[src/rtl/sys_arr_feeder.sv]
// sys_arr_feeder: transmit-side front end of an MxM systolic matrix multiplier.
// Buffers A and B one row per load beat, then replays them as diagonally
// skewed, zero-flushed a/b streams under a valid/ready handshake.
// Optional macro FEEDER_DBUF_EN: ping-pong A/B banks so the next matrix pair
// loads while the current one streams, with no LOAD bubble between streams.
module sys_arr_feeder #(
    parameter int unsigned M  = 3,
    parameter int unsigned DW = 8
) (
    input  logic                 CLK,
    input  logic                 rst_n,
    input  logic                 ld_vld,
    output logic                 ld_rdy,
    input  logic [M-1:0][DW-1:0] ld_a,
    input  logic [M-1:0][DW-1:0] ld_b,
    output logic                 s_vld,
    input  logic                 s_rdy,
    output logic [M-1:0][DW-1:0] s_a,
    output logic [M-1:0][DW-1:0] s_b,
    output logic                 done
);
    localparam int unsigned L  = 3 * M - 2;
    localparam int unsigned TW = $clog2(L) + 1;
    localparam int unsigned KW = $clog2(M);
`ifdef FEEDER_DBUF_EN
    localparam int unsigned NB = 2;
`else
    localparam int unsigned NB = 1;
`endif

    typedef enum logic {LOAD = 1'b0, STREAM = 1'b1} state_t;

    state_t        state, state_d;
    logic [KW-1:0] k, k_d;
    logic [TW-1:0] t, t_d;
    logic          ld_rdy_d, s_vld_d, done_d;
    logic          ld_xfer, s_xfer, ld_last, s_last;
    logic          sbank, lbank;

    // Row storage: mem_a[bank][k] = row k of A, mem_b[bank][k] = row k of B
    logic [M-1:0][DW-1:0] mem_a [NB][M];
    logic [M-1:0][DW-1:0] mem_b [NB][M];

    assign ld_xfer = ld_vld && ld_rdy;
    assign s_xfer  = s_vld && s_rdy;
    assign ld_last = ld_xfer && (k == KW'(M - 1));
    assign s_last  = s_xfer && (t == TW'(L - 1));

`ifdef FEEDER_DBUF_EN
    logic          sbank_d, lbank_d;
    logic [NB-1:0] full, full_d;
`else
    assign sbank = 1'b0;
    assign lbank = 1'b0;
`endif

    // Next-state, counter and registered-output decode
    always_comb begin
        state_d  = state;
        k_d      = k;
        t_d      = t;
        done_d   = s_last;
        ld_rdy_d = 1'b0;
        s_vld_d  = 1'b0;
        if (ld_xfer) k_d = ld_last ? '0 : k + KW'(1);
        if (s_xfer)  t_d = s_last ? '0 : t + TW'(1);
`ifdef FEEDER_DBUF_EN
        full_d  = full;
        sbank_d = sbank;
        lbank_d = lbank;
        if (ld_last) begin
            full_d[lbank] = 1'b1;
            lbank_d       = ~lbank;
        end
        case (state)
            LOAD: begin
                if (ld_last) begin
                    state_d = STREAM;
                    sbank_d = lbank;
                    t_d     = '0;
                end
            end
            STREAM: begin
                if (s_last) begin
                    full_d[sbank] = 1'b0;
                    if (full_d[~sbank]) sbank_d = ~sbank;
                    else                state_d = LOAD;
                end
            end
            default: state_d = LOAD;
        endcase
        ld_rdy_d = !full_d[lbank_d];
`else
        case (state)
            LOAD: begin
                if (ld_last) begin
                    state_d = STREAM;
                    t_d     = '0;
                end
            end
            STREAM: begin
                if (s_last) state_d = LOAD;
            end
            default: state_d = LOAD;
        endcase
        ld_rdy_d = (state_d == LOAD);
`endif
        s_vld_d = (state_d == STREAM);
    end

    // State, counters and handshake outputs
    always_ff @(posedge CLK or negedge rst_n) begin
        if (!rst_n) begin
            state  <= LOAD;
            k      <= '0;
            t      <= '0;
            ld_rdy <= 1'b0;
            s_vld  <= 1'b0;
            done   <= 1'b0;
        end else begin
            state  <= state_d;
            k      <= k_d;
            t      <= t_d;
            ld_rdy <= ld_rdy_d;
            s_vld  <= s_vld_d;
            done   <= done_d;
        end
    end

`ifdef FEEDER_DBUF_EN
    // Bank pointers and per-bank loaded flags
    always_ff @(posedge CLK or negedge rst_n) begin
        if (!rst_n) begin
            sbank <= 1'b0;
            lbank <= 1'b0;
            full  <= '0;
        end else begin
            sbank <= sbank_d;
            lbank <= lbank_d;
            full  <= full_d;
        end
    end
`endif

    for (genvar b = 0; b < NB; b++) begin : g_bank
        for (genvar r = 0; r < M; r++) begin : g_row
            // Capture one A/B row on its load transfer
            always_ff @(posedge CLK or negedge rst_n) begin
                if (!rst_n) begin
                    mem_a[b][r] <= '0;
                    mem_b[b][r] <= '0;
                end else if (ld_xfer && (lbank == 1'(b)) && (k == KW'(r))) begin
                    mem_a[b][r] <= ld_a;
                    mem_b[b][r] <= ld_b;
                end
            end
        end
    end

    // Lane i carries A[i][t-i] and B[t-i][i] inside its diagonal window, else 0
    for (genvar i = 0; i < M; i++) begin : g_lane
        logic [KW-1:0] da;
        logic          hit;
        assign da     = KW'(t - TW'(i));
        assign hit    = s_vld && (t >= TW'(i)) && (t < TW'(i + M));
        assign s_a[i] = hit ? mem_a[sbank][i][da] : '0;
        assign s_b[i] = hit ? mem_b[sbank][da][i] : '0;
    end
endmodule

[config.mk]
export PLATFORM = ihp-sg13g2
export DESIGN_NAME = sys_arr_feeder
export DESIGN_NICKNAME = d
export VERILOG_FILES = /design/src/rtl/sys_arr_feeder.sv
export SDC_FILE = /design/constraint.sdc
export NUM_CORES = 1
export LEC_CHECK = 0
export ABC_AREA = 1
export BUFFER_PORTS_ARGS = -buffer_cell sg13g2_buf_2
export CAP_MARGIN = 0
export CORE_MARGIN = 20
export CORE_UTILIZATION = 35
export DETAILED_ROUTE_END_ITERATION = 12
export SKIP_CTS_REPAIR_TIMING = 1
export SLEW_MARGIN = 15
export SYNTH_ARGS = -nofsm -noshare
export SYNTH_HDL_FRONTEND = slang
export SYNTH_SLANG_ARGS = --single-unit
export TNS_END_PERCENT = 5
[constraint.sdc]
create_clock -name CLK -period 1 [get_ports CLK]
set_input_delay 0 -clock CLK [delete_from_list [all_inputs] [get_ports CLK]]
set_output_delay 0 -clock CLK [all_outputs]
set_load 0.02 [all_outputs]
==> flow_summary.yaml, run 1 <==
drt:
  wirelength_um: 29400
  drt-vias-per-instance: 5.53
  drtAntennaViolNets: 0
  drt_pre_antenna_iters: 4
  detail_route.drc_violations: 0
  post_drt_wl_per_cell_um: 25.4
  detailroute.via_count: 6387
  detailedRoute.firstIterationViolations: 254
floorplanning:
  chipHeight_um: 237
  core_um2: 37900
  initial_cell_density_of_the_core: 0.359
  tap-cell-count: 0
  i_o_pins: 103
  die_width_um: 237
  floorplan.rows: 51
  die-area_um2: 56300
pwr:
  switching_power_mw: 7.19
  power_frac_comb: 0.288
  power-per-cell-area_nw_per_um2: 1550
  leakagePower_nw: 1380
  totalPowerFinal_mw: 28.1
  internal_cell_power_mw: 20.9
  max-vdd-ir-drop_mv: 34.4
  proportion_of_total_power_due_to_net_switching: 0.256
  sequential_cell_fraction_of_total_power: 0.467
  power.clock.fraction: 0.245
yosys:
  yosys_warnings: 1
  synth_unique_cells: 21
  post_synth_inst_count: 869
  avgSynthCellArea_um2: 15.7
  synth.net_count: 921
  synthesis.area_um2: 13600
  synth_seq_cells: 153
  synth_seq_area_share: 0.550
clocking:
  h_tree_depth: 5
  clock_tree.root_cell: "sg13g2_buf_8"
  cts_tree: "done"
  cts.clk_slew.worst_paths_ns: 0.03
  clkSinkCount: 153
  cts-buffers-inserted: 49
  worst_skew_pair.late_latency_ns: 0.37
  cts-root-to-sink-buffers: 3
placement:
  gp_congestion: 0.506
  io_buffers: 102
  dpl.hpwl_um: 22000
  detailed_place.area_um2: 15200
  dpl_worst_slack_ns: -0.103
critical_path:
  worst_setup_path_end_kind: "output port"
  crit_type: "flip-flop to output port"
  crit_slowest_cell: "sg13g2_dfrbpq_2"
  depth_of_the_most_critical_reg_to_reg_path: 9
  worstPathMaxFanout: 8
  cp_slowest_stage_delay_ns: 0.20
  cp_data_arrival_time_ns: 1.30
  critical-path-top-delay-family: "buffers and inverters"
  start_kind: "flip-flop"
  crit_path_cell_trace: "nand2_2, nand4_1, buf_4, buf_2, buf_8, a21oi_1, buf_2"
  required_ns: 1.00
  path_buf_inv: 4
  path_length_in_cells_of_the_critical_path: 7
  cpMostUsedCell: "sg13g2_buf_2"
job:
  max_cap_viol_count: 0
sta:
  fin_crit_ns: 1.30
  report.final.setup_viol: 53
  timing.hold.ws_ns: 0.178
  setup_repair_after_global_routing_missed_its_margin: "yes"
  slew_headroom: 0.898
  fanout_violations: 1
  hold_viol_final: 0
  worst_pin_slew_ns: 0.256
  maxSlewViolCount: 0
  setup_slack_ns: -0.297
  clock.fmax_mhz: 771
  worst_clock_skew_ns: 0.00287
  min_period_over_period: 1.30
grt:
  groute.usage.overall: 0.0692
  global_route.overflow_total: 0
  number_of_antenna_violations_at_the_first_check_in_global_routing: 0
  grt_pass1_vias: 6537
  wire_length_of_the_first_global_routing_pass_um: 44700
  grt_max_degree: 17
cells_and_area:
  design.final.nets: 1203
  drive_gt1_frac: 0.266
  synthToLayoutAreaGrowth_pct: 33.2
  postLayoutCoreUtil: 0.478
  antenna_cells: 0
  design_area_um2: 18100
status:
  failed_checks: "fanout limit, setup timing"
  result_of_the_run: "finished, violations left"
hold_path:
  hold_crit_depth: 4
  worstHoldPathType: "primary input to flip-flop"
## synth_stat cells
| master | n | area share |
|---|---|---|
| sg13g2_a21o_1 | 1 | 0.00093 |
| sg13g2_a21oi_1 | 73 | 0.049 |
| sg13g2_buf_4 | 11 | 0.012 |
| sg13g2_nand2_2 | 5 | 0.0040 |
| sg13g2_nor2_1 | 127 | 0.068 |
| sg13g2_buf_8 | 18 | 0.031 |
| sg13g2_inv_8 | 1 | 0.0013 |
| sg13g2_nor3_1 | 16 | 0.011 |
| sg13g2_xnor2_1 | 2 | 0.0021 |
| sg13g2_inv_1 | 103 | 0.041 |
| sg13g2_nand2_1 | 140 | 0.075 |
| sg13g2_o21ai_1 | 99 | 0.066 |
| sg13g2_inv_2 | 4 | 0.0021 |
| sg13g2_dfrbpq_1 | 153 | 0.55 |
| sg13g2_nor2_2 | 12 | 0.0096 |
| sg13g2_nor3_2 | 1 | 0.0012 |
| sg13g2_nand4_1 | 2 | 0.0016 |
| sg13g2_a21oi_2 | 20 | 0.021 |
| sg13g2_nor2b_1 | 53 | 0.035 |
| sg13g2_nand3_1 | 3 | 0.0020 |
| sg13g2_buf_2 | 25 | 0.017 |
## registers in the layout, summed over array words and instances (netlist names)
| register | count |
|---|---|
| k | 2 |
| mem_b | 72 |
| state | 1 |
| ld_rdy | 1 |
| mem_a | 72 |
| done | 1 |
| t | 4 |
## power by group through the flow
stage          clock network, mW  registers (mW)  logic [mW]
2_1_floorplan                  0            12.9        4.89
3_3_place_gp                   0            13.1        7.02
3_5_place_dp                   0            13.2        7.13
4_1_cts                     6.92            13.1        7.22
5_1_grt                     7.20            13.3        8.96
6_report                    6.87            13.1        8.08
## stage by stage
step	setup TNS, ns	cells
2_1_floorplan	0	869
3_3_place_gp	-0.201	1036
3_5_place_dp	-1.09	1037
4_1_cts	-18.60	1093
5_1_grt	-17.18	1156
6_report	-11.87	1156
## layer usage
metal / vias up / wire length [um] / GRT usage
Metal5: - / 0 / 0
Metal4: 0 / 637 / 0
Metal3: 111 / 12700 / 0.112
Metal2: 2857 / 16100 / 0.170
Metal1: 3419 / - / -
## path summary, 6_finish.rpt
| path | startpoint | end | slack, ns |
|---|---|---|---|
| hold reg to reg | mem_a[61] | mem_a[61] | 0.28 |
| max in group asynchronous | rst_n | mem_a[27] | 0.23 |
| hold / removal | ld_b[20] | mem_b[44] | 0.18 |
| min in group asynchronous | rst_n | mem_a[59] | 0.31 |
| setup reg to reg | k[0] | mem_b[4] | -0.05 |
| setup / recovery | t[1] | s_b[1] | -0.30 |
## cell usage in the layout, fill, tap and decap left out, drive strengths merged
cell type and count:
nor2 139, xnor2 2, nand2 145, buf 283
nand4 2, o21ai 99, dlygate4sd3 51, a21oi 93
a21o 1, nor3 17, inv 115, nand3 3
dfrbpq 153, nor2b 53
## logic make-up (layout without fill, tap and decap cells)
family,Yosys count,count (layout),share of synthesized area
XOR/XNOR,2,2,0.00213
AND/OR/NAND/NOR,359,359,0.207
buffers and inverters,162,449,0.104
flip-flops,153,153,0.550
AO/OA/AOI/OAI,193,193,0.137
## cell type report
| class | instances | area, um^2 |
|---|---|---|
| clock buffers | 49 | 1500 |
| clock inverters | 7 | 38.1 |
| fillers | 2199 | 19800 |
| inverters | 108 | 631 |
| multi-input cells | 554 | 4800 |
| flip-flops and latches | 153 | 7500 |
| repair buffers | 285 | 3670 |
## tightest hold or removal path, stage by stage
cell and delay [ns]:
sg13g2_dlygate4sd3_1 0.36, sg13g2_buf_2 0.08, sg13g2_nand2_1 0.04, sg13g2_o21ai_1 0.04
Power figures use the tool's default switching activity.
==> inputs of run 2 (changes only) <==
- CORE_UTILIZATION: 35 -> 55
- PLACE_DENSITY: not set -> 0.79
- TNS_END_PERCENT: 5 -> 1
==> flow_summary.yaml, run 2 (synthesis results as in run 1) <==
floorplanning:
  chipHeight_um: 197
  i_o_pins: 103
  floorplan.rows: 40
  tap-cell-count: 0
  die-area_um2: 39000
  initial_cell_density_of_the_core: 0.574
  die_width_um: 197
  core_um2: 23700
critical_path:
  timing.reg2reg.setup_slack_ns: -0.01
  crit_slowest_cell: "sg13g2_dfrbpq_2"
  crit_type: "flip-flop to output port"
  cpMostUsedCell: "sg13g2_nor2_1"
  depth_of_the_most_critical_reg_to_reg_path: 6
  crit-reg2reg-launch: "ld_rdy"
  worstPathMaxFanout: 4
  cp_slowest_stage_delay_ns: 0.21
  required_ns: 1.00
  worst_setup_path_end_kind: "output port"
  crit_start: "t[0]"
  crit_path_cell_trace: "buf_1, nand2_2, buf_4, buf_8, nor2_1, nor3_1, nor2_1, buf_2"
  start_kind: "flip-flop"
  crit-reg2reg-capture: "mem_b[59]"
  cp_data_arrival_time_ns: 1.31
grt:
  number_of_antenna_violations_at_the_first_check_in_global_routing: 0
  global_route.overflow_total: 0
  grt_max_degree: 17
  groute.usage.overall: 0.0950
  wire_length_of_the_first_global_routing_pass_um: 42900
  grt_pass1_vias: 6520
sta:
  maxSlewViolCount: 0
  clock.fmax_mhz: 761
  slew_headroom: 0.907
  timing.setup.tns_ns: -13.16
  fin_crit_ns: 1.31
  report.final.setup_viol: 51
  timing.hold.ws_ns: 0.180
  setup_slack_ns: -0.314
  setup_repair_after_global_routing_missed_its_margin: "yes"
  hold_viol_final: 0
  fanout_violations: 1
  min_period_over_period: 1.31
  worst_pin_slew_ns: 0.233
  worst_clock_skew_ns: 0.00893
clocking:
  h_tree_depth: 5
  clkSinkCount: 153
  cts_tree: "done"
  clock_tree.root_cell: "sg13g2_buf_8"
  worst_skew_pair.late_latency_ns: 0.37
  cts-root-to-sink-buffers: 3
  cts-buffers-inserted: 49
  cts.clk_slew.worst_paths_ns: 0.03
drt:
  detailedRoute.firstIterationViolations: 307
  wirelength_um: 29700
  detailroute.wirelength.metal3_um: 12100
  drt_pre_antenna_iters: 4
  drt-vias-per-instance: 5.68
  drtAntennaViolNets: 0
  detail_route.drc_violations: 0
  detailroute.via_count: 6654
  metal4RoutedLength_um: 933
  post_drt_wl_per_cell_um: 25.4
  metal2_length_um: 16600
cells_and_area:
  synthToLayoutAreaGrowth_pct: 33.8
  reg.largest.list: "mem_a: 72 flops, mem_b: 72 flops, t: 4 flops"
  drive_gt1_frac: 0.276
  design.final.nets: 1219
  final_common_cell: "sg13g2_dfrbpq_1"
  antenna_cells: 0
  layout_common_cells: "sg13g2_dfrbpq_1 (151), sg13g2_nand2_1 (138), sg13g2_buf_2 (138)"
  fillCellCount: 920
pwr:
  power-per-cell-area_nw_per_um2: 1550
  sequential_cell_fraction_of_total_power: 0.465
  internal_cell_power_mw: 20.9
  power_frac_comb: 0.291
  leakagePower_nw: 526
  switching_power_mw: 7.45
  power.clock.fraction: 0.244
  max-vdd-ir-drop_mv: 18.4
  proportion_of_total_power_due_to_net_switching: 0.263
hold_path:
  min_to: "mem_b[41]"
  worstHoldPathType: "primary input to flip-flop"
  hold_crit_depth: 4
  min-delay-start: "ld_b[17]"
placement:
  io_buffers: 102
  gp_congestion: 0.515
  dpl.hpwl_um: 20400
status:
  result_of_the_run: "finished, violations left"
  failed_checks: "fanout limit, setup timing"
job:
  max_cap_viol_count: 0
[run 2: cell count changes in the layout (fill, tap and decap cells not counted), sizes merged]
| cell | change |
|---|---|
| buf | +16 |
[run 2: how the worst max path moves through the flow]
stage                endpoint  slack (ns)  depth (start not counted)
floorplan           mem_a[56]        0.12                          7
global placement    mem_b[65]      -0.008                          6
detailed placement  mem_b[55]       -0.03                          6
CTS                    s_a[8]       -0.40                          7
global route          s_a[15]       -0.40                          8
finish                 s_a[8]       -0.31                          8
[run 2: worst max-delay path: cells and delay by family (launching register included)]
kind | cells | cell delay, ns
simple gates | 4 | 0.32
flops | 1 | 0.21
buf+inv | 4 | 0.41
[run 2: metal layers]
metal	part of all wire	up-vias	GRT usage
Metal1	-	3441	-
Metal3	0.41	154	0.149
Metal5	0.0016	-	0
Metal4	0.031	3	0
Metal2	0.56	3056	0.241
[run 2: layout make-up]
| type | count | area [um^2] | share of cell area |
|---|---|---|---|
| Clock buffer | 49 | 1500 | 0.0825 |
| Multi-Input combinational cell | 554 | 4820 | 0.265 |
| Clock inverter | 7 | 38.1 | 0.00209 |
| Inverter | 108 | 613 | 0.0336 |
| Sequential cell | 153 | 7500 | 0.411 |
| Timing Repair Buffer | 301 | 3750 | 0.206 |
[run 2: per-stage QoR]
step	util	instance area [um^2]	power [mW]	setup WS, ns	cells
4_1_cts	0.702	16700	26.9	-0.400	1104
5_1_grt	0.768	18200	29.6	-0.397	1172
3_5_place_dp	0.637	15100	19.9	-0.0255	1048
2_1_floorplan	-	13600	17.8	0.124	869
3_3_place_gp	0.637	15100	19.7	-0.00758	1048
6_report	0.768	18200	28.3	-0.314	1172
[run 2: power by group through the flow]
stage	Sequential (mW)	Clock [mW]	Combinational (mW)
floorplan	12.9	0	4.89
global placement	13.1	0	6.58
detailed placement	13.2	0	6.79
CTS	13.1	6.89	6.88
global route	13.3	7.21	9.02
finish	13.2	6.91	8.24
